This design was run with a modified .lib file in place of the original IHP SG13G2 PDK's. Gate delays, capacitances and power were changed (see the excerpt below), so these are not the results of the original IHP SG13G2. The PDK's .lef, .gds and wire RC files are unchanged.

==> config.mk <==
export PLATFORM = ihp-sg13g2
export DESIGN_NAME = prime_tester
export DESIGN_NICKNAME = d
export VERILOG_FILES = /design/src/rtl/prime_pkg.sv /design/src/rtl/seq_mod.sv /design/src/rtl/prime_tester.sv
export SDC_FILE = /design/constraint.sdc
export NUM_CORES = 1
export LEC_CHECK = 0
export BUFFER_PORTS_ARGS = -buffer_cell sg13g2_buf_4
export CORE_MARGIN = 20
export CORE_UTILIZATION = 60
export CTS_CLUSTER_SIZE = 5
export DETAILED_ROUTE_END_ITERATION = 12
export LIB_FILES = /design/modified/sg13g2_stdcell_typ_1p20V_25C.lib
export PLACE_DENSITY = 0.93
export SYNTH_ARGS = -nofsm -noshare
export SYNTH_HDL_FRONTEND = slang
export SYNTH_HIERARCHICAL = 1
export SYNTH_SLANG_ARGS = --single-unit
export TNS_END_PERCENT = 20
==> constraint.sdc <==
create_clock -name clk -period 3.47 [get_ports clk]
set_input_delay 0.5205 -clock clk [delete_from_list [all_inputs] [get_ports clk]]
set_output_delay 0.5205 -clock clk [all_outputs]
set_load 0.05 [all_outputs]
==> src/rtl/prime_pkg.sv <==
// Shared types and sizing helpers for the prime tester.
// No logic: FSM state encoding, trial-divisor width, constant-time trip count.
// No flow control here; consumers size their datapaths from these functions.
package prime_pkg;

   typedef enum logic [2:0] {
      S_IDLE  = 3'd0,
      S_CHECK = 3'd1,
      S_DIV   = 3'd2,
      S_NEXT  = 3'd3,
      S_DONE  = 3'd4
   } state_t;

   // Trial divisor width: one bit above half the candidate width, so the
   // divisor following the last useful one still fits.
   function automatic int d_width(input int width);
      return width / 2 + 1;
   endfunction

   // Number of odd divisors 3, 5, ... 2^(width/2)-1 swept in constant-time mode.
   function automatic int ct_iters(input int width);
      return (1 << (width / 2 - 1)) - 1;
   endfunction

endpackage

==> src/rtl/seq_mod.sv <==
// Sequential restoring remainder: rem = dividend mod divisor.
// Latency: WIDTH cycles after the go edge; done is high in the cycle whose edge performs the last step.
// No backpressure: go restarts unconditionally; divisor must stay stable while running.
// Ports: clk, rst_n (async, active-low), go (load pulse), dividend, divisor, done, rem.
module seq_mod
   import prime_pkg::*;
#(
   parameter int WIDTH = 8,
   parameter int DW    = d_width(WIDTH)
) (
   input  logic             clk,
   input  logic             rst_n,
   input  logic             go,
   input  logic [WIDTH-1:0] dividend,
   input  logic [DW-1:0]    divisor,
   output logic             done,
   output logic [WIDTH-1:0] rem
);

   localparam int CW = $clog2(WIDTH + 1);

   logic [WIDTH-1:0] q;
   logic [WIDTH-1:0] r;
   logic [WIDTH-1:0] r_nxt;
   logic [WIDTH-1:0] dvs;
   logic [WIDTH:0]   shifted;
   logic [CW-1:0]    cnt;

   // One restoring step: bring in the next dividend bit, subtract if it fits.
   // The true result is below the divisor, so a WIDTH-bit subtract is exact.
   always_comb begin
      dvs     = WIDTH'(divisor);
      shifted = {r, q[WIDTH-1]};
      r_nxt   = shifted[WIDTH-1:0];
      if (shifted >= {1'b0, dvs}) begin
         r_nxt = shifted[WIDTH-1:0] - dvs;
      end
   end

   always_ff @(posedge clk or negedge rst_n) begin
      if (!rst_n) begin
         q   <= '0;
         r   <= '0;
         cnt <= '0;
      end else if (go) begin
         q   <= dividend;
         r   <= '0;
         cnt <= CW'(WIDTH);
      end else if (cnt != '0) begin
         q   <= {q[WIDTH-2:0], 1'b0};
         r   <= r_nxt;
         cnt <= cnt - CW'(1);
      end
   end

   assign done = (cnt == CW'(1));
   assign rem  = r;

endmodule

==> src/rtl/prime_tester.sv <==
// Trial-division primality tester reporting the smallest nontrivial factor.
// Latency: 2 cycles for trivial cases, else 2 + k*(WIDTH+1); fixed 2 + ct_iters*(WIDTH+1) with PRIME_TESTER_CONST_TIME_EN.
// No backpressure: start is only sampled in IDLE/DONE and ignored while busy.
// Ports: clk, rst_n (async, active-low), start/num request, busy, finish (DONE pulse), is_prime, factor.
// Build option: define PRIME_TESTER_CONST_TIME_EN for data-independent latency.
module prime_tester
   import prime_pkg::*;
#(
   parameter int WIDTH = 8
) (
   input  logic             clk,
   input  logic             rst_n,
   input  logic             start,
   input  logic [WIDTH-1:0] num,
   output logic             busy,
   output logic             finish,
   output logic             is_prime,
   output logic [WIDTH-1:0] factor
);

   localparam int DW = d_width(WIDTH);
`ifdef PRIME_TESTER_CONST_TIME_EN
   localparam logic [DW-1:0] D_MAX = DW'(2 * ct_iters(WIDTH) + 1);
`endif

   state_t           state, state_nxt;
   logic [WIDTH-1:0] num_q;
   logic [DW-1:0]    d, d_nxt, d_step;
   logic [WIDTH+1:0] dsq, dsq_nxt, dsq_step;
   logic [WIDTH-1:0] fac_nxt;
   logic [WIDTH-1:0] rem;
   logic             go, accept, div_done, prime_nxt;

   seq_mod #(.WIDTH(WIDTH), .DW(DW)) u_mod (
      .clk      (clk),
      .rst_n    (rst_n),
      .go       (go),
      .dividend (num_q),
      .divisor  (d),
      .done     (div_done),
      .rem      (rem)
   );

   always_ff @(posedge clk or negedge rst_n) begin
      if (!rst_n) state <= S_IDLE;
      else        state <= state_nxt;
   end

   always_comb begin
      state_nxt = state;
      go        = 1'b0;
      accept    = 1'b0;
      d_nxt     = d;
      dsq_nxt   = dsq;
      fac_nxt   = factor;
      prime_nxt = is_prime;
      // (d+2)^2 = d^2 + 4d + 4 keeps the square without a multiplier.
      d_step    = d + DW'(2);
      dsq_step  = dsq + (WIDTH+2)'({d, 2'b00}) + (WIDTH+2)'(4);
      case (state)
         S_IDLE, S_DONE: begin
            state_nxt = S_IDLE;
            if (start) begin
               state_nxt = S_CHECK;
               accept    = 1'b1;
               d_nxt     = DW'(3);
               dsq_nxt   = (WIDTH+2)'(9);
               fac_nxt   = '0;
               prime_nxt = 1'b0;
            end
         end
         S_CHECK: begin
            if (!num_q[0] && num_q > WIDTH'(2)) fac_nxt = WIDTH'(2);
`ifdef PRIME_TESTER_CONST_TIME_EN
            state_nxt = S_DIV;
            go        = 1'b1;
`else
            // Below 9 no odd divisor can have d*d <= num.
            if (!num_q[0] || num_q < WIDTH'(9)) begin
               state_nxt = S_DONE;
            end else begin
               state_nxt = S_DIV;
               go        = 1'b1;
            end
`endif
         end
         S_DIV: begin
            if (div_done) state_nxt = S_NEXT;
         end
         S_NEXT: begin
            // The d*d gate keeps num itself (or a cofactor) from being reported.
            if (rem == '0 && dsq <= {2'b00, num_q} && factor == '0) fac_nxt = WIDTH'(d);
            d_nxt   = d_step;
            dsq_nxt = dsq_step;
`ifdef PRIME_TESTER_CONST_TIME_EN
            if (d == D_MAX) begin
               state_nxt = S_DONE;
            end else begin
               state_nxt = S_DIV;
               go        = 1'b1;
            end
`else
            if (fac_nxt != '0 || dsq_step > {2'b00, num_q}) begin
               state_nxt = S_DONE;
            end else begin
               state_nxt = S_DIV;
               go        = 1'b1;
            end
`endif
         end
         default: state_nxt = S_IDLE;
      endcase
      if (state_nxt == S_DONE) prime_nxt = (fac_nxt == '0) && (num_q >= WIDTH'(2));
   end

   always_ff @(posedge clk or negedge rst_n) begin
      if (!rst_n) begin
         num_q    <= '0;
         d        <= '0;
         dsq      <= '0;
         factor   <= '0;
         is_prime <= 1'b0;
      end else begin
         if (accept) num_q <= num;
         d        <= d_nxt;
         dsq      <= dsq_nxt;
         factor   <= fac_nxt;
         is_prime <= prime_nxt;
      end
   end

   assign busy   = (state != S_IDLE) && (state != S_DONE);
   assign finish = (state == S_DONE);

endmodule
==> ihp-sg13g2_excerpts/config.mk <==
# Excerpt of ihp-sg13g2/config.mk
# The design's config.mk overrides what is set with ?=.
export DONT_USE_CELLS += \
sg13g2_lgcp_1 \
sg13g2_sighold \
sg13g2_slgcp_1 \
sg13g2_dfrbp_2
export CORE_MARGIN ?= 17.5
export PLACE_DENSITY ?= 0.65
export MIN_ROUTING_LAYER    ?= Metal2
export MAX_ROUTING_LAYER    ?= Metal5
==> ihp-sg13g2_excerpts/tech.lef <==
# Excerpt of ihp-sg13g2/lef/sg13g2_tech.lef
LAYER Metal2
  TYPE ROUTING ;
  DIRECTION VERTICAL ;
  PITCH 0.48 ;
  WIDTH 0.20 ;
END Metal2
LAYER Metal3
  TYPE ROUTING ;
  DIRECTION HORIZONTAL ;
  PITCH 0.42 ;
  WIDTH 0.20 ;
END Metal3
LAYER Metal4
  TYPE ROUTING ;
  DIRECTION VERTICAL ;
  PITCH 0.48 ;
  WIDTH 0.20 ;
END Metal4
LAYER Metal5
  TYPE ROUTING ;
  DIRECTION HORIZONTAL ;
  PITCH 0.42 ;
  WIDTH 0.20 ;
END Metal5
# Excerpt of ihp-sg13g2/lef/sg13g2_stdcell.lef
SITE CoreSite
  CLASS CORE ;
  SIZE 0.48 BY 3.78 ;
END CoreSite
==> ihp-sg13g2_excerpts/setRC.tcl <==
# Excerpt of ihp-sg13g2/setRC.tcl
# Resistance in kohm and capacitance in pF, per um of wire. Final timing uses extracted values instead.
set_layer_rc -layer Metal2 -resistance 2.53519E-03 -capacitance 1.69121E-04
set_layer_rc -layer Metal3 -resistance 1.54329E-03 -capacitance 1.82832E-04
set_layer_rc -layer Metal4 -resistance 6.31424E-04 -capacitance 1.66454E-04
set_layer_rc -layer Metal5 -resistance 6.84051E-04 -capacitance 8.57431E-05
set_wire_rc -signal -resistance 2.07259E-03 -capacitance 1.73072E-04
set_wire_rc -clock -resistance 2.48603E-03 -capacitance 1.44812E-04
==> ihp-sg13g2_excerpts/modified/cells.lib <==
/* Modified .lib (not the original IHP SG13G2 values) */
/* An excerpt, not the whole library; the values are the modified ones that the flow read. Cells:
   for some kinds of gate, the type with the most instances after synthesis (run 1). It also covers
   part of the worst setup path after synthesis (run 1). Delay tables are given for some arcs of
   that path, cut to the rows and columns near its slews and loads. Of an arc's conditions, only
   those that set its delay on the path are kept. The other tables are samples, cut to their first
   index points. Everything else is left out. */
/* /design/modified/sg13g2_stdcell_typ_1p20V_25C.lib (modified) */
library (sg13g2_stdcell_typ_1p20V_25C) {
  delay_model : table_lookup;
  capacitive_load_unit (1,pf);
  leakage_power_unit : "1pW";
  time_unit : "1ns";
  voltage_unit : "1V";
  input_threshold_pct_fall : 50;
  input_threshold_pct_rise : 50;
  nom_voltage : 1.2;
  output_threshold_pct_fall : 50;
  output_threshold_pct_rise : 50;
  slew_lower_threshold_pct_fall : 20;
  slew_lower_threshold_pct_rise : 20;
  slew_upper_threshold_pct_fall : 80;
  slew_upper_threshold_pct_rise : 80;
  power_lut_template (POWER_7x7ds1) {
    variable_1 : input_transition_time;
    variable_2 : total_output_net_capacitance;
  }
  lu_table_template (TIMING_DELAY_7x7ds1) {
    variable_1 : input_net_transition;
    variable_2 : total_output_net_capacitance;
  }
  power_lut_template (passive_POWER_7x1ds1) {
    variable_1 : input_transition_time;
  }
  cell (sg13g2_a21oi_1) {
    area : 9.072;
    cell_leakage_power : 266.731;
    pin (Y) {
      direction : "output";
      function : "!((A1*A2)+B1)";
    }
    pin (A1) {
      direction : "input";
      capacitance : 0.00226044;
    }
    pin (A2) {
      direction : "input";
      capacitance : 0.00228712;
    }
    pin (B1) {
      direction : "input";
      capacitance : 0.00215872;
    }
  }
  cell (sg13g2_a22oi_1) {
    area : 10.8486;
    pin (Y) {
      direction : "output";
      function : "!((A1*A2)+(B1*B2))";
      timing () {
        related_pin : "B1";
        timing_sense : negative_unate;
        timing_type : combinational;
        when : "(A1 * !A2)";
        cell_rise (TIMING_DELAY_7x7ds1) {
          index_1 ("0.0186, 0.0966, 0.174");
          index_2 ("0.001, 0.0234");
          values ( \
            "0.0763963, 0.253642", \
            "0.117375, 0.301804", \
            "0.145327, 0.34791" \
          );
        }
      }
    }
    pin (A1) {
      direction : "input";
      capacitance : 0.00232771;
    }
    pin (A2) {
      direction : "input";
      capacitance : 0.00232177;
    }
    pin (B1) {
      direction : "input";
      capacitance : 0.0022784;
    }
    pin (B2) {
      direction : "input";
      capacitance : 0.00226154;
    }
  }
  cell (sg13g2_and2_1) {
    area : 9.072;
    cell_leakage_power : 156.875;
    pin (X) {
      direction : "output";
      function : "(A*B)";
      timing () {
        related_pin : "A";
        timing_sense : positive_unate;
        timing_type : combinational;
        cell_rise (TIMING_DELAY_7x7ds1) {
          index_1 ("0.0186, 0.0966");
          index_2 ("0.001, 0.0234");
          values ( \
            "0.0742532, 0.151292", \
            "0.110306, 0.188434" \
          );
        }
      }
    }
    pin (A) {
      direction : "input";
      capacitance : 0.00282224;
    }
    pin (B) {
      direction : "input";
      capacitance : 0.00281509;
    }
  }
  cell (sg13g2_buf_4) {
    area : 14.5152;
    pin (X) {
      direction : "output";
      function : "A";
      timing () {
        related_pin : "A";
        timing_sense : positive_unate;
        timing_type : combinational;
        cell_rise (TIMING_DELAY_7x7ds1) {
          index_1 ("0.0186, 0.0966, 0.174, 0.3294");
          index_2 ("0.001, 0.0936, 0.156");
          values ( \
            "0.0758231, 0.156725, 0.203829", \
            "0.120441, 0.202609, 0.249467", \
            "0.152014, 0.236827, 0.283505", \
            "0.199037, 0.289592, 0.335089" \
          );
        }
      }
    }
    pin (A) {
      direction : "input";
      capacitance : 0.00277661;
    }
  }
  cell (sg13g2_buf_8) {
    area : 23.5872;
    cell_leakage_power : 1281.48;
    pin (X) {
      direction : "output";
      function : "A";
    }
    pin (A) {
      direction : "input";
      capacitance : 0.00642433;
    }
  }
  cell (sg13g2_dfrbpq_1) {
    area : 48.9888;
    cell_leakage_power : 622.83;
    pin (Q) {
      direction : "output";
      function : "IQ";
      timing () {
        related_pin : "CLK";
        timing_sense : non_unate;
        timing_type : rising_edge;
        cell_fall (TIMING_DELAY_7x7ds1) {
          index_1 ("0.0186, 0.0966");
          index_2 ("0.001, 0.0234");
          values ( \
            "0.203656, 0.276036", \
            "0.2533, 0.325846" \
          );
        }
      }
    }
    pin (CLK) {
      direction : "input";
      capacitance : 0.00207726;
      internal_power () {
        rise_power (passive_POWER_7x1ds1) {
          index_1 ("0.0186, 0.0966, 0.174");
          values ( \
            "0.00607574, 0.00586328, 0.00587779" \
          );
        }
      }
    }
    pin (D) {
      direction : "input";
      capacitance : 0.00106471;
    }
    pin (RESET_B) {
      direction : "input";
      capacitance : 0.00381499;
    }
    ff (IQ,IQN) {
      clear : "RESET_B'";
      clocked_on : "CLK";
      next_state : "D";
    }
  }
  cell (sg13g2_inv_1) {
    area : 5.4432;
    cell_leakage_power : 66.1534;
    pin (Y) {
      direction : "output";
      function : "!(A)";
      timing () {
        related_pin : "A";
        timing_sense : negative_unate;
        timing_type : combinational;
        cell_rise (TIMING_DELAY_7x7ds1) {
          index_1 ("0.0186, 0.0966, 0.174");
          index_2 ("0.001, 0.0234");
          values ( \
            "0.0183026, 0.0755582", \
            "0.0354517, 0.113367", \
            "0.0440188, 0.143317" \
          );
        }
      }
    }
    pin (A) {
      direction : "input";
      capacitance : 0.00243733;
    }
  }
  cell (sg13g2_mux2_1) {
    area : 18.144;
    cell_leakage_power : 376.899;
    pin (X) {
      direction : "output";
      function : "(!S*A0)+(S*A1)";
      timing () {
        related_pin : "S";
        timing_sense : negative_unate;
        timing_type : combinational;
        when : "(A0 * !A1)";
        cell_fall (TIMING_DELAY_7x7ds1) {
          index_1 ("0.0966, 0.174");
          index_2 ("0.001, 0.0234, 0.039");
          values ( \
            "0.192631, 0.266557, 0.307156", \
            "0.216458, 0.290251, 0.331017" \
          );
        }
      }
    }
    pin (A0) {
      direction : "input";
      capacitance : 0.00289177;
    }
    pin (A1) {
      direction : "input";
      capacitance : 0.00299999;
    }
    pin (S) {
      direction : "input";
      capacitance : 0.00525232;
    }
  }
  cell (sg13g2_nand2_1) {
    area : 7.2576;
    cell_leakage_power : 118.619;
    pin (Y) {
      direction : "output";
      function : "!(A*B)";
      internal_power () {
        related_pin : "B";
        rise_power (POWER_7x7ds1) {
          index_1 ("0.0186, 0.0966");
          index_2 ("0.001, 0.0234, 0.039");
          values ( \
            "0.000997438, 0.00107288, 0.00106026", \
            "0.000919433, 0.00100327, 0.00100593" \
          );
        }
      }
    }
    pin (A) {
      direction : "input";
      capacitance : 0.00279935;
    }
    pin (B) {
      direction : "input";
      capacitance : 0.00288878;
    }
  }
  cell (sg13g2_nand2b_1) {
    area : 9.072;
    pin (Y) {
      direction : "output";
      function : "!(!A_N*B)";
      timing () {
        related_pin : "B";
        timing_sense : negative_unate;
        timing_type : combinational;
        cell_fall (TIMING_DELAY_7x7ds1) {
          index_1 ("0.0966, 0.174");
          index_2 ("0.001, 0.0234, 0.039");
          values ( \
            "0.0483236, 0.132693, 0.183949", \
            "0.0595865, 0.157076, 0.210887" \
          );
        }
      }
    }
    pin (A_N) {
      direction : "input";
      capacitance : 0.00217491;
    }
    pin (B) {
      direction : "input";
      capacitance : 0.00293461;
    }
  }
  cell (sg13g2_nor2_1) {
    area : 7.2576;
    cell_leakage_power : 92.0451;
    pin (Y) {
      direction : "output";
      function : "!(A+B)";
      timing () {
        related_pin : "A";
        timing_sense : negative_unate;
        timing_type : combinational;
        cell_fall (TIMING_DELAY_7x7ds1) {
          index_1 ("0.0186, 0.0966");
          index_2 ("0.001, 0.0234");
          values ( \
            "0.0266558, 0.0812591", \
            "0.0545229, 0.130642" \
          );
        }
      }
    }
    pin (A) {
      direction : "input";
      capacitance : 0.00243254;
    }
    pin (B) {
      direction : "input";
      capacitance : 0.00233525;
    }
  }
  cell (sg13g2_o21ai_1) {
    area : 9.072;
    cell_leakage_power : 255.813;
    pin (Y) {
      direction : "output";
      function : "!((A1+A2)*B1)";
      timing () {
        related_pin : "A2";
        timing_sense : negative_unate;
        timing_type : combinational;
        cell_rise (TIMING_DELAY_7x7ds1) {
          index_1 ("0.0186, 0.0966");
          index_2 ("0.001, 0.0234, 0.039");
          values ( \
            "0.0602383, 0.222855, 0.333448", \
            "0.0905343, 0.259552, 0.370507" \
          );
        }
      }
      internal_power () {
        related_pin : "B1";
        rise_power (POWER_7x7ds1) {
          index_1 ("0.0186, 0.0966, 0.174");
          index_2 ("0.001, 0.0234");
          values ( \
            "0.00100116, 0.00130476", \
            "0.000910496, 0.00116523", \
            "0.000998151, 0.00107972" \
          );
        }
      }
    }
    pin (A1) {
      direction : "input";
      capacitance : 0.00360756;
    }
    pin (A2) {
      direction : "input";
      capacitance : 0.00357444;
    }
    pin (B1) {
      direction : "input";
      capacitance : 0.0034343;
    }
  }
  cell (sg13g2_or4_1) {
    area : 14.5152;
    cell_leakage_power : 245.736;
    pin (X) {
      direction : "output";
      function : "(A+B+C+D)";
      timing () {
        related_pin : "A";
        timing_sense : positive_unate;
        timing_type : combinational;
        cell_rise (TIMING_DELAY_7x7ds1) {
          index_1 ("0.0186, 0.0966, 0.174");
          index_2 ("0.001, 0.0234, 0.039");
          values ( \
            "0.060795, 0.123472, 0.163238", \
            "0.099567, 0.162106, 0.201886", \
            "0.126359, 0.19001, 0.229645" \
          );
        }
      }
    }
    pin (A) {
      direction : "input";
      capacitance : 0.00196677;
    }
    pin (B) {
      direction : "input";
      capacitance : 0.00189783;
    }
    pin (C) {
      direction : "input";
      capacitance : 0.00187294;
    }
    pin (D) {
      direction : "input";
      capacitance : 0.00181054;
    }
  }
  cell (sg13g2_xnor2_1) {
    area : 14.5152;
    cell_leakage_power : 218.139;
    pin (Y) {
      direction : "output";
      function : "!(A^B)";
      timing () {
        related_pin : "B";
        timing_sense : non_unate;
        timing_type : combinational;
        cell_rise (TIMING_DELAY_7x7ds1) {
          index_1 ("0.174, 0.3294, 0.6408");
          index_2 ("0.001, 0.0234");
          values ( \
            "0.086664, 0.232962", \
            "0.109003, 0.288763", \
            "0.139345, 0.374294" \
          );
        }
      }
    }
    pin (A) {
      direction : "input";
      capacitance : 0.00556557;
    }
    pin (B) {
      direction : "input";
      capacitance : 0.00503743;
    }
  }
}
(results with the modified .lib)
* Yosys cells after proc, flatten, opt, wreduce, memory -nomap -nowiden
Index checks and enable logic that the tools add are counted.
** Cells by class
- Eq/ne operators :: 8
- Reductions and logical operators :: 22
- Multiplexer cells :: 29
- Order comparisons :: 6
- Add/sub/neg operators :: 5
** Operators with widths (number)
- $mux W8 :: 9
- $logic_not A8 Y1 :: 3
- $pmux W8 S3 :: 1
- $pmux W10 S2 :: 1
- $pmux W3 S4 :: 1
- $add A10 B3 Y10 const B :: 1
- $add A10 B7 Y10 :: 1
- $gt A10 B8 Y1 :: 1
- $le A10 B8 Y1 :: 1
- $mux W10 :: 1
- $pmux W5 S2 :: 1
- $ge A9 B5 Y1 :: 1
- $mux W3 :: 3
- $ge A8 B2 Y1 const B :: 1
- $gt A8 B2 Y1 const B :: 1
- $lt A8 B4 Y1 const B :: 1
- $mux W1 :: 8
- $mux W4 :: 2
- $reduce_bool A2 Y1 :: 4
- $reduce_bool A8 Y1 :: 1
- $sub A8 B5 Y8 :: 1
- $eq A3 B2 Y1 const B :: 2
- $eq A3 B3 Y1 const B :: 2
- $add A5 B2 Y5 const B :: 1
- 15 further kinds :: 21
** Storage, ports and cells
- Register bits :: 55
- Input bits :: 11
- Output and inout port bits :: 11

* Depth between registers and ports, before layout
Gate-level depths: netlist (run 1).
- Word-level depth :: 12
- Gate-level depth with buffers :: 15
- Mapped depth without buffers :: 13

* Cells and area by module
Netlist (run 1), hierarchy kept.
** Modules (own cells, without submodules)
- prime_tester :: area an instance 4102.1 um^2, times used 1, cells each 269, seq. area each 1616.6 um^2
- seq_mod :: area an instance 2356.9 um^2, times used 1, cells each 156, seq. area each 979.8 um^2

* Worst setup path before layout (run 1)
OpenSTA, ideal clock, no wires.
- Path type :: register to register
- Start :: register dsq[0]
- End :: register u_mod.r[4] (netlist: u_mod/rem[4])
- Slack :: 1.243 ns
- Cell stages (with the launch flop) :: 14
- Path buffers :: 2
- Data required time :: 3.311 ns
- Period minus slack after synthesis :: 2.227 ns
- Arrival time :: 2.068 ns
- Cell sequence :: dfrbpq_1 buf_8 o21ai_1 a22oi_1 a22oi_1 xnor2_1 mux2_1 a21o_2 a21o_1 a21oi_1 buf_4 nor2_1 a221oi_1 nand2b_1
** On the way
- Word-level cells in the longest chain between the ends :: 10
** Ends and longest elaborated chain
- start: declaration :: RTL line prime_tester.sv:29 : logic [WIDTH+1:0] dsq, dsq_nxt, dsq_step;
- start signal: assignment :: RTL line prime_tester.sv:126 : dsq <= dsq_nxt;
- parallel branches: the longest is 6 deep, another holds $add A10 B7 Y10
- $logic_or A1 B1 Y1 (*) :: RTL line prime_tester.sv:103 : if (fac_nxt != '0 || dsq_step > {2'b00, num_q}) begin
- $mux W1 (*) :: RTL line prime_tester.sv:103
- $pmux W1 S2 (*) :: RTL line prime_tester.sv:60 : case (state)
- via go :: RTL line prime_tester.sv:32 : logic go, accept, div_done, prime_nxt;
- $mux W8 or $reduce_bool A2 Y1 (tied branches)
- end signal: assignment :: RTL line seq_mod.sv:51 : r <= r_nxt;
- end: declaration :: RTL line seq_mod.sv:23 : logic [WIDTH-1:0] r;
Mark *: on every way through the listed nets, which the timed path passes. The select of a mux whose other input is x is not followed.
A chain may end at the register's enable or synchronous reset.

* Final worst setup path (run 1)
- Start :: register dsq[2]
- End :: register u_mod.q[2]
** On the way
- Word-level cells in the longest chain between the ends :: 10
** Ends and longest elaborated chain
- parallel branches: the longest is 6 deep, another holds $add A10 B7 Y10
- $logic_or A1 B1 Y1 (*) :: RTL line prime_tester.sv:103
- $mux W1 (*) :: RTL line prime_tester.sv:103
- $pmux W1 S2 (*) :: RTL line prime_tester.sv:60
- via go :: RTL line prime_tester.sv:32
- $mux W8 or $reduce_bool A2 Y1 (tied branches)
- end signal: assignment :: RTL line seq_mod.sv:46 : q <= dividend;
- end signal: assignment :: RTL line seq_mod.sv:50 : q <= {q[WIDTH-2:0], 1'b0};
- end: declaration :: RTL line seq_mod.sv:22 : logic [WIDTH-1:0] q;
Marks and branches as above.

* The excerpt's cells in the synthesized netlist (run 1)
** Cells by type
- dfrbpq_1 :: number 53, area 2596.4 um^2
- o21ai_1 :: number 52, area 471.7 um^2
- nand2_1 :: number 37, area 268.5 um^2
- nor2_1 :: number 30, area 217.7 um^2
- a21oi_1 :: number 27, area 244.9 um^2
- inv_1 :: number 22, area 119.8 um^2
- and2_1 :: number 20, area 181.4 um^2
- mux2_1 :: number 12, area 217.7 um^2
- nand2b_1 :: number 11, area 99.8 um^2
- xnor2_1 :: number 10, area 145.2 um^2
- buf_8 :: number 9, area 212.3 um^2
- a22oi_1 :: number 9, area 97.6 um^2
- buf_4 :: number 6, area 87.1 um^2
- or4_1 :: number 6, area 87.1 um^2
- other types (27) :: number 121, area 1411.6 um^2
- total :: number 425, area 6458.9 um^2

* Slew, load and delay along the worst setup path after synthesis (run 1)
OpenSTA, ideal clock, no wires.
** Launch
- Path type :: register to register
- Launch clock arrival :: 0.0000 ns
** Arc by arc
- dfrbpq_1 :: arc CLK to Q, edges rise to fall, input transition 0.0000 ns, fanout 4, load capacitance 0.0143 pF, cell delay 0.2346 ns, output arrival 0.2346 ns
- buf_8 :: arc A to X, edges fall to fall, input transition 0.0693 ns, fanout 9, load capacitance 0.0357 pF, cell delay 0.1065 ns, output arrival 0.3412 ns
- o21ai_1 :: arc A2 to Y, edges fall to rise, input transition 0.0325 ns, fanout 3, load capacitance 0.0082 pF, cell delay 0.1180 ns, output arrival 0.4591 ns
- a22oi_1 :: arc B2 to Y, edges rise to fall, input transition 0.1208 ns, fanout 2, load capacitance 0.0042 pF, cell delay 0.1088 ns, output arrival 0.5679 ns
- a22oi_1 :: arc B1 to Y, edges fall to rise, input transition 0.0938 ns, fanout 4, load capacitance 0.0131 pF, cell delay 0.2155 ns, output arrival 0.7835 ns
- xnor2_1 :: arc B to Y, edges rise to rise, input transition 0.2057 ns, fanout 3, load capacitance 0.0114 pF, cell delay 0.1622 ns, output arrival 0.9457 ns
- mux2_1 :: arc S to X, edges rise to fall, input transition 0.1382 ns, fanout 1, load capacitance 0.0020 pF, cell delay 0.2088 ns, output arrival 1.1545 ns
- a21o_2 :: arc B1 to X, edges fall to fall, input transition 0.0367 ns, fanout 2, load capacitance 0.0043 pF, cell delay 0.1731 ns, output arrival 1.3276 ns
- a21o_1 :: arc A1 to X, edges fall to fall, input transition 0.0441 ns, fanout 2, load capacitance 0.0045 pF, cell delay 0.1499 ns, output arrival 1.4775 ns
- a21oi_1 :: arc A2 to Y, edges fall to rise, input transition 0.0432 ns, fanout 3, load capacitance 0.0072 pF, cell delay 0.1352 ns, output arrival 1.6127 ns
- buf_4 :: arc A to X, edges rise to rise, input transition 0.1191 ns, fanout 10, load capacitance 0.0307 pF, cell delay 0.1562 ns, output arrival 1.7690 ns
- nor2_1 :: arc A to Y, edges rise to fall, input transition 0.0545 ns, fanout 2, load capacitance 0.0050 pF, cell delay 0.0510 ns, output arrival 1.8199 ns
- a221oi_1 :: arc A2 to Y, edges fall to rise, input transition 0.0352 ns, fanout 1, load capacitance 0.0030 pF, cell delay 0.1921 ns, output arrival 2.0120 ns
- nand2b_1 :: arc B to Y, edges rise to fall, input transition 0.1453 ns, fanout 1, load capacitance 0.0011 pF, cell delay 0.0557 ns, output arrival 2.0677 ns
** At the end point
- Arrival time :: 2.0677 ns
- Data required time :: 3.3105 ns
- Slack :: 1.2428 ns

(results with the modified .lib)
==> results.yml, run 1 <==
flow_run:
  cap_violations: 0
route:
  routed_wl_mm: 11.55
  ant_nets: 0
  drt_iter0_drc: 253
  firstDrtPassIters: 4
  num_vias: 3169
  vias_per_cell: 6.844
  avgRoutedWirePerCell_um: 24.95
  drc: 0
floorplanning:
  boundaryPins: 22
  coreArea_um2: 10140
  num_rows: 26
  initial_core_util_pct: 63.69
  taps: 0
  die_width_um: 143.8
  dieArea_um2: 20670
  fp.dieH_um: 143.8
setup_path:
  startpoint_type: "register"
  path_class: "register to register"
  required_ns: 3.53
  crit_arrival_ns: 3.03
  critPathMaxFanout: 8
  critPathCaptureType: "register"
clocking:
  insertion_delay_ns: 0.24
  clockBufferDepth: 2
  cts_setup_buffers: 0
  clk_pin_slew_ns: 0.05
  holdBufCountCts: 0
  cts_made_buffers: 9
  tritoncts: "built"
  htreeDepth: 3
  cts_root_buffer: "buf_4"
  cts.repair.resized: 0
  clock_sinks: 53
final_layout:
  drive_above_1_share_pct: 11.45
  area_growth_pct: 4.129
  fin_cells: 463
  final_nets: 473
  final_core_util_pct: 66.31
  post-route-cell-area_um2: 6726
  n_antenna_cell: 0
synth:
  syn-instance-count: 425
  syn_area_per_cell_um2: 15.20
  seq_area_frac_synth_pct: 40.20
  ys_top_cells_by_area: "dfrbpq_1 40%, o21ai_1 7.3%, nand2_1 4.2%"
  ys_types: 41
  mappedNetlistNets: 436
  netlist_area_um2: 6459
  synth_top_cell_by_area: "dfrbpq_1"
  post-synth-top-area-fraction_pct: 40.20
  synthFlopType: "dfrbpq_1"
  synth_seq_cells: 53
  synth_warnings: 4
run_status:
  status: "finished clean"
timing:
  layout_setup_ws_ns: 0.5061
  timing.slew.headroom_pct: 76.62
  fin_crit_sh_pct: 85.41
  finClkSkew_ns: 0.005235
  holdWs_ns: 0.3731
  max_slew.worst_pin.slew_ns: 0.5862
  drv_fanout: 0
  finalMaxSlewViolations: 0
  max_freq_mhz: 337.4
  grt_setup_unrepaired: "false"
  setup_tns_ns: 0
  final_hold_viol_count: 0
  period_needed_ns: 2.964
  setup_viol: 0
grt:
  grt_usage_pct: 7.769
  grt-ovfl-total: 0
  grt_pass1_vias: 3004
  grt_max_degree: 9
  antenna_found_initial: 0
  grt_pass1_wl_mm: 18.35
placement:
  port_buffers: 21
  dp_cells: 451
  dpl_cell_area_um2: 6568
  place_congestion: 0.4863
  hpwl_mm: 9.088
  pre_cts_ws_ns: 0.6233
power_and_ir_drop:
  leakagePower_nw: 395.5
  finalPower_mw: 1.890
  ir_drop_v: 0.004439
  power_density_nw_per_um2: 280.9
worst_hold_path:
  hold_class: "register to register"
worst paths after layout:
check,startpoint,end,slack [ns],cells after the start
setup / recovery,dsq[2],u_mod/q[2],0.51,12
hold / removal,factor[6],factor[6],0.37,1
setup reg to reg,dsq[2],u_mod/q[2],0.51,12
hold reg to reg,factor[6],factor[6],0.37,1
max in group asynchronous,rst_n,num_q[1],2.10,5
min in group asynchronous,rst_n,factor[7],0.52,1
cell usage in the layout, fill, tap and decap left out, types with 8 or more instances in the layout:
cell / synthesis / routed
a21o_1: 8 / 8
a21oi_1: 27 / 27
a221oi_1: 13 / 13
a22oi_1: 9 / 9
and2_1: 20 / 20
buf_1: 7 / 30
buf_4: 6 / 30
dfrbpq_1: 53 / 53
inv_1: 22 / 22
mux2_1: 12 / 12
nand2_1: 37 / 37
nand2b_1: 11 / 11
nor2_1: 30 / 30
nor2b_1: 8 / 8
nor3_1: 16 / 16
nor4_1: 9 / 9
o21ai_1: 52 / 52
xnor2_1: 10 / 10
cell families after synthesis:
logic type      count (synthesis)  share of synthesized area, %
xor+xnor                       17                         3.820
simple gates                  182                         26.35
compound gates                111                         17.55
mux                            12                         3.371
flops                          53                         40.20
buf+inv                        50                         8.708
state kept, by name, summed over array words and instances, names as in the netlist:
signal	count
d	4
u_mod/rem	8
dsq	9
is_prime	1
state	3
u_mod/q	8
num_q	8
factor	8
u_mod/cnt	4
Yosys cell counts, types with 7 or more instances:
library cell,count
nand2b_1,11
dfrbpq_1,53
xor2_1,7
nand2_1,37
a21o_1,8
nor4_1,9
inv_1,22
a22oi_1,9
nor3_1,16
nand3_1,7
a21oi_1,27
nor2_1,30
nand3b_1,7
buf_1,7
mux2_1,12
and2_1,20
nor2b_1,8
a221oi_1,13
o21ai_1,52
buf_8,9
xnor2_1,10
report_power, final:
part           internal (mW)  switching (mW)
logic                  0.319           0.588
clock network         0.0992           0.106
registers              0.611           0.166
worst max-delay path, cell delays in order, from the launching register on:
cell and delay [ns]:
dfrbpq_1 0.34, o21ai_1 0.24, a22oi_1 0.16, a22oi_1 0.29
xnor2_1 0.21, mux2_1 0.22, a21o_2 0.19, a21o_1 0.18
a21oi_1 0.38, buf_1 0.25, buf_1 0.20, nand2_1 0.07
o21ai_1 0.05
routing by layer:
| metal | GRT usage [%] | routed length, um | up-vias |
|---|---|---|---|
| Metal5 | 0 | 0 | - |
| Metal4 | 0.4350 | 664 | 0 |
| Metal3 | 10.73 | 4519 | 139 |
| Metal2 | 21.25 | 6367 | 1423 |
| Metal1 | - | - | 1607 |
final cells by class:
cell class / instances / area [um2]
sequential: 53 / 2596
timing repair buffer: 51 / 522.5
clock buffer: 12 / 157.9
inverter: 25 / 148.8
multi-input combinational: 322 / 3300
fill: 505 / 3417
No activity file was read; power rests on OpenSTA's default activity.
==> run 2: changes to the inputs <==
--- a/config.mk
+++ b/config.mk
@@ -5,13 +5,13 @@
 export SDC_FILE = /design/constraint.sdc
 export NUM_CORES = 1
 export LEC_CHECK = 0
-export BUFFER_PORTS_ARGS = -buffer_cell sg13g2_buf_4
-export CORE_MARGIN = 20
 export CORE_UTILIZATION = 60
 export CTS_CLUSTER_SIZE = 5
 export DETAILED_ROUTE_END_ITERATION = 12
+export DONT_BUFFER_PORTS = 1
 export LIB_FILES = /design/modified/sg13g2_stdcell_typ_1p20V_25C.lib
-export PLACE_DENSITY = 0.93
+export PLACE_DENSITY = 0.9
+export SKIP_CTS_REPAIR_TIMING = 1
 export SYNTH_ARGS = -nofsm -noshare
 export SYNTH_HDL_FRONTEND = slang
 export SYNTH_HIERARCHICAL = 1
(results with the modified .lib)
==> run 2 against run 1 <==
  * Wire length shrank 1.9%
  * Critical path depth is 2 higher
  * Largest power group unchanged
  * Power shrank 1.5%
  * Non-clock buffer count down 32
==> results.yml, run 2 (same netlist as run 1, synthesis figures left out) <==
run_status:
  status: "finished clean"
floorplanning:
  boundaryPins: 22
  num_rows: 27
  dieArea_um2: 19250
  die_width_um: 138.8
  initial_core_util_pct: 61.33
  taps: 0
  coreArea_um2: 10530
  fp.dieH_um: 138.8
setup_path:
  crit_chain: "buf_1, o21ai_1, a22oi_1, a22oi_1, xnor2_1, mux2_1, a21o_2, a21o_1, a21oi_1, buf_1, buf_1, buf_1, nand2_1, o21ai_1"
  crit_arrival_ns: 3.03
  path_class: "register to register"
  critPathMaxFanout: 8
  ff2ff_setup_slack_ns: 0.51
  crit_path_end: "u_mod/q[2]"
  critPathBufInv: 4
  cp.depth: 14
  timing.rr.end: "u_mod/q[2]"
  worst_path_dominant_cell_family: "compound AO/OA/AOI/OAI gates"
  r2r_cells: 14
  crit_slowest_cell: "dfrbpq_1"
  startpoint: "dsq[0]"
  startpoint_type: "register"
  crit_top_cell: "buf_1"
  reg2reg_from: "dsq[0]"
  required_ns: 3.54
  slowest_delay_ns: 0.32
  critPathCaptureType: "register"
placement:
  hpwl_mm: 8.474
  pre_cts_ws_ns: 0.6191
  dp_cells: 419
  place_congestion: 0.4717
  port_buffers: 0
route:
  drt_iter0_drc: 314
  vias_per_cell: 7.204
  num_vias: 3105
  routed_wl_mm: 11.33
  ant_nets: 0
  avgRoutedWirePerCell_um: 26.30
  firstDrtPassIters: 4
  drc: 0
grt:
  grt_max_degree: 54
  antenna_found_initial: 0
  grt_pass1_wl_mm: 18.64
  grt-ovfl-total: 0
  grt_usage_pct: 8.405
  grt_pass1_vias: 2973
timing:
  finalMaxSlewViolations: 0
  max_slew.worst_pin.slew_ns: 0.6002
  setup_tns_ns: 0
  final_hold_viol_count: 0
  max_freq_mhz: 337.5
  drv_fanout: 0
  period_needed_ns: 2.963
  fin_crit_sh_pct: 85.39
  timing.slew.headroom_pct: 76.06
  setup_viol: 0
  layout_setup_ws_ns: 0.5069
  grt_setup_unrepaired: "false"
  finClkSkew_ns: 0.01066
worst_hold_path:
  hold_class: "register to register"
  holdCritStartpoint: "u_mod/q[0]"
final_layout:
  area_growth_pct: -1.798
  n_fill_cell: 546
  final_core_util_pct: 60.22
  regMostFlops: "dsq"
  fin_cells: 431
  largest_register_ffs: 9
  mostFrequentLayoutCell: "dfrbpq_1"
  final_nets: 441
  drive_above_1_share_pct: 7.657
  n_antenna_cell: 0
  final_cell_mix: "53 x dfrbpq_1, 52 x o21ai_1, 37 x nand2_1"
clocking:
  clock_sinks: 53
  htreeDepth: 3
  clockBufferDepth: 2
  insertion_delay_ns: 0.24
  clk_pin_slew_ns: 0.05
  cts_root_buffer: "buf_4"
  tritoncts: "built"
  cts_made_buffers: 9
power_and_ir_drop:
  leakagePower_nw: 461.2
  power_density_nw_per_um2: 293.4
  ir_drop_v: 0.002027
  finalPower_mw: 1.861
flow_run:
  cap_violations: 0
## run 2: cell types whose count changed in the layout (fill, tap and decap cells not counted)
cell   delta
buf_2     +1
buf_1    -12
buf_4    -21
## run 2: power breakdown
part	switching, mW	internal [mW]	total (mW)
combinational	0.555	0.295	0.850
sequential	0.186	0.611	0.797
clock	0.114	0.0994	0.213
total	0.855	1.01	1.86
## run 2: cell type report
class | count | area, um2 | share of cell area (%)
inverter | 25 | 148.8 | 2.346
multi-input combinational | 322 | 3300 | 52.03
sequential | 53 | 2596 | 40.93
clock buffer | 12 | 157.9 | 2.489
timing repair buffer | 19 | 139.7 | 2.203
## run 2: worst min-delay path by stage
stage | end | slack (ns) | cells past startpoint
2_1_floorplan | u_mod/q[7] | 0.32 | 2
3_3_place_gp | u_mod/q[0] | 0.34 | 2
3_5_place_dp | u_mod/q[0] | 0.34 | 2
4_1_cts | u_mod/q[0] | 0.36 | 2
5_1_grt | num_q[5] | 0.35 | 2
6_report | u_mod/q[0] | 0.36 | 2
## run 2: metrics by stage
stage	hold WS, ns	cell area (um2)
after CTS	0.3593	6343
after detailed placement	0.3417	6185
final	0.3570	6343
after global placement	0.3389	6185
after floorplan	0.3214	6459
after global routing	0.3478	6343
## run 2: worst reg2reg max path, delay by kind of cell (launching register included)
family | cells | stage delay [ns]
AOI/OAI and AO/OA | 7 | 1.26
buffers and inverters | 4 | 0.74
DFF | 1 | 0.32
muxes | 1 | 0.22
xor gates and xnor gates | 1 | 0.20
and+or+nand+nor | 1 | 0.05
## run 2: per-layer routing
metal	share of wire, %	vias up	global-route usage, %	wire, um
Metal1	-	1542	-	-
Metal2	52	1398	22.53	5890
Metal3	40	165	11.86	4582
Metal4	7.6	0	0.7049	861
Metal5	0	-	0	0
==> run 3: changes to the inputs <==
--- a/config.mk
+++ b/config.mk
@@ -5,6 +5,7 @@
 export SDC_FILE = /design/constraint.sdc
 export NUM_CORES = 1
 export LEC_CHECK = 0
+export ABC_AREA = 1
 export CORE_UTILIZATION = 60
 export CTS_CLUSTER_SIZE = 5
 export DETAILED_ROUTE_END_ITERATION = 12
(results with the modified .lib)
==> run 3 against run 2 <==
  * Sequential power shrank 6.1%
  * Core utilization up 2.3 points
  * Setup slack gained 0.75 ns
  * Global-route usage barely moved
  * Critical path type unchanged
  * Critical endpoint is now u_mod/q[3]
  * Via count is 6.5% lower
  * Sequential cell count is the same
==> results.yml, run 3 <==
floorplanning:
  taps: 0
  die_width_um: 135.0
  num_rows: 26
  fp.dieH_um: 135.0
  boundaryPins: 22
  dieArea_um2: 18230
  coreArea_um2: 9765
  initial_core_util_pct: 61.46
power_and_ir_drop:
  p_clk_share_pct: 12.1
  combPwrFrac_pct: 44.6
  p_sw_uw: 811.7
  ir_drop_v: 0.003253
  swShare_pct: 46.97
  power_frac_seq_pct: 43.3
  power_density_nw_per_um2: 283.2
  leakagePower_nw: 397.1
  power.internal_uw: 916.1
route:
  vias_per_cell: 6.140
  avgRoutedWirePerCell_um: 22.15
  routed_wl_mm: 10.48
  ant_nets: 0
  drc: 0
  firstDrtPassIters: 4
  drt_iter0_drc: 307
  num_vias: 2904
synth:
  synth_top_cell_by_area: "dfrbpq_1"
  ys_top_cells_by_area: "dfrbpq_1 43%, nand2_1 18%, nand3_1 8.3%"
  syn-instance-count: 462
  syn_area_per_cell_um2: 12.99
  synth_comb_area_leader: "simple AND/OR/NAND/NOR gates"
  synth.most_common_cell: "nand2_1"
  synth-xor-area-share_pct: 3.144
  synthMuxAreaShare_pct: 0.3023
  post-synth-top-area-fraction_pct: 43.26
  synth-compound-area-share_pct: 6.982
  ys_types: 28
  synth_simple_gate_area_share_pct: 36.82
  mappedNetlistNets: 473
  seq_area_frac_synth_pct: 43.26
  synth_warnings: 4
  netlist_top_cells_count: "145 x nand2_1, 68 x inv_1, 55 x nand3_1, 53 x dfrbpq_1, 34 x o21ai_1"
  netlist_area_um2: 6002
  synth_seq_cells: 53
  synthFlopType: "dfrbpq_1"
timing:
  timing.slew.headroom_pct: 86.27
  max_slew.worst_pin.slew_ns: 0.3443
  setup_viol: 0
  finClkSkew_ns: 0.01104
  finalMaxSlewViolations: 0
  max_freq_mhz: 451.9
  drv_fanout: 0
  fin_crit_sh_pct: 63.78
  period_needed_ns: 2.213
  setup_tns_ns: 0
  grt_setup_unrepaired: "false"
  final_hold_viol_count: 0
clocking:
  clock_sinks: 53
  htreeDepth: 3
  cts_made_buffers: 9
  tritoncts: "built"
  cts_root_buffer: "buf_4"
  clockBufferDepth: 2
  insertion_delay_ns: 0.24
  clk_pin_slew_ns: 0.04
worst_hold_path:
  hold_class: "register to register"
final_layout:
  area_growth_pct: 1.663
  register_area_um2: 2596
  fin_cells: 473
  multiInputGateArea_um2: 2836
  regMostFlops: "dsq"
  final_nets: 483
  n_antenna_cell: 0
  mostFrequentLayoutCell: "nand2_1"
  final_core_util_pct: 62.49
  final_cell_mix: "145 x nand2_1, 68 x inv_1, 55 x nand3_1"
  n_fill_cell: 508
  post-route-cell-area_um2: 6102
  drive_above_1_share_pct: 10.57
  largest_register_ffs: 9
setup_path:
  critPathCaptureType: "register"
  path_class: "register to register"
  crit_arrival_ns: 2.29
  required_ns: 3.55
  startpoint_type: "register"
  critPathMaxFanout: 8
placement:
  place_congestion: 0.4718
  port_buffers: 0
  dpl_cell_area_um2: 5944
  hpwl_mm: 8.205
  dp_cells: 461
run_status:
  status: "finished clean"
grt:
  grt_pass1_wl_mm: 17.19
  grt-ovfl-total: 0
  antenna_found_initial: 0
  grt_usage_pct: 8.355
  grt_pass1_vias: 2776
  grt_max_degree: 54
flow_run:
  cap_violations: 0
## run 3: path summary, 6_finish.rpt
| kind | start | endpoint | slack (ns) | cells after the start |
|---|---|---|---|---|
| setup / recovery | factor[5] | u_mod/q[3] | 1.26 | 18 |
| hold / removal | u_mod/q[4] | u_mod/q[5] | 0.37 | 2 |
| setup reg to reg | factor[5] | u_mod/q[3] | 1.26 | 18 |
| hold reg to reg | u_mod/q[4] | u_mod/q[5] | 0.37 | 2 |
| max in group asynchronous | rst_n | num_q[4] | 3.01 | 0 |
| min in group asynchronous | rst_n | d[2] | 0.40 | 0 |
## run 3: area by class of cell
type | count | share of cell area, %
Multi-Input combinational cell | 322 | 46.48
Sequential cell | 53 | 42.55
Inverter | 77 | 7.315
Clock buffer | 12 | 2.587
Timing Repair Buffer | 9 | 1.070
## run 3: kinds of logic after synthesis
group,Yosys count
AND/OR/NAND/NOR,264
XOR/XNOR,13
buffers and inverters,87
AO/OA/AOI/OAI,44
multiplexers,1
flip-flops,53
## run 3: power groups by stage
stage / logic, mW / registers (mW) / clock network [mW]
after floorplan: 0.605 / 0.706 / 0
after global placement: 0.718 / 0.746 / 0
after detailed placement: 0.758 / 0.753 / 0
after CTS: 0.761 / 0.747 / 0.214
after global routing: 0.889 / 0.767 / 0.237
final: 0.772 / 0.748 / 0.208
## run 3: worst max-delay path, cell delays in order (launching register included)
cell      delay, ns
dfrbpq_1       0.41
nor4_1         0.36
nand4_1        0.14
inv_1          0.09
nand2_1        0.06
inv_2          0.03
nand2_1        0.05
nand2_1        0.05
inv_1          0.03
nand3_1        0.04
nor2_2         0.04
nand3_1        0.04
nand2_1        0.09
inv_1          0.06
nand3_1        0.14
buf_1          0.19
inv_1          0.15
nand2_1        0.06
nand3_1        0.04
## run 3: layer usage
layer   part of all wire (%)  global-route usage (%)  routed length (um)
Metal2                    56                   23.04                5896
Metal3                    39                   11.70                4042
Metal4                   5.1                 0.05189                 539
Metal5                     0                       0                   0
## run 3: stage by stage
stage	setup slack [ns]	power [mW]	hold slack, ns
floorplan	1.758	1.311	0.3238
detailed placement	1.336	1.510	0.3556
global placement	1.395	1.464	0.3405
CTS	1.294	1.722	0.3656
finish	1.257	1.728	0.3695
global route	1.067	1.893	0.3553
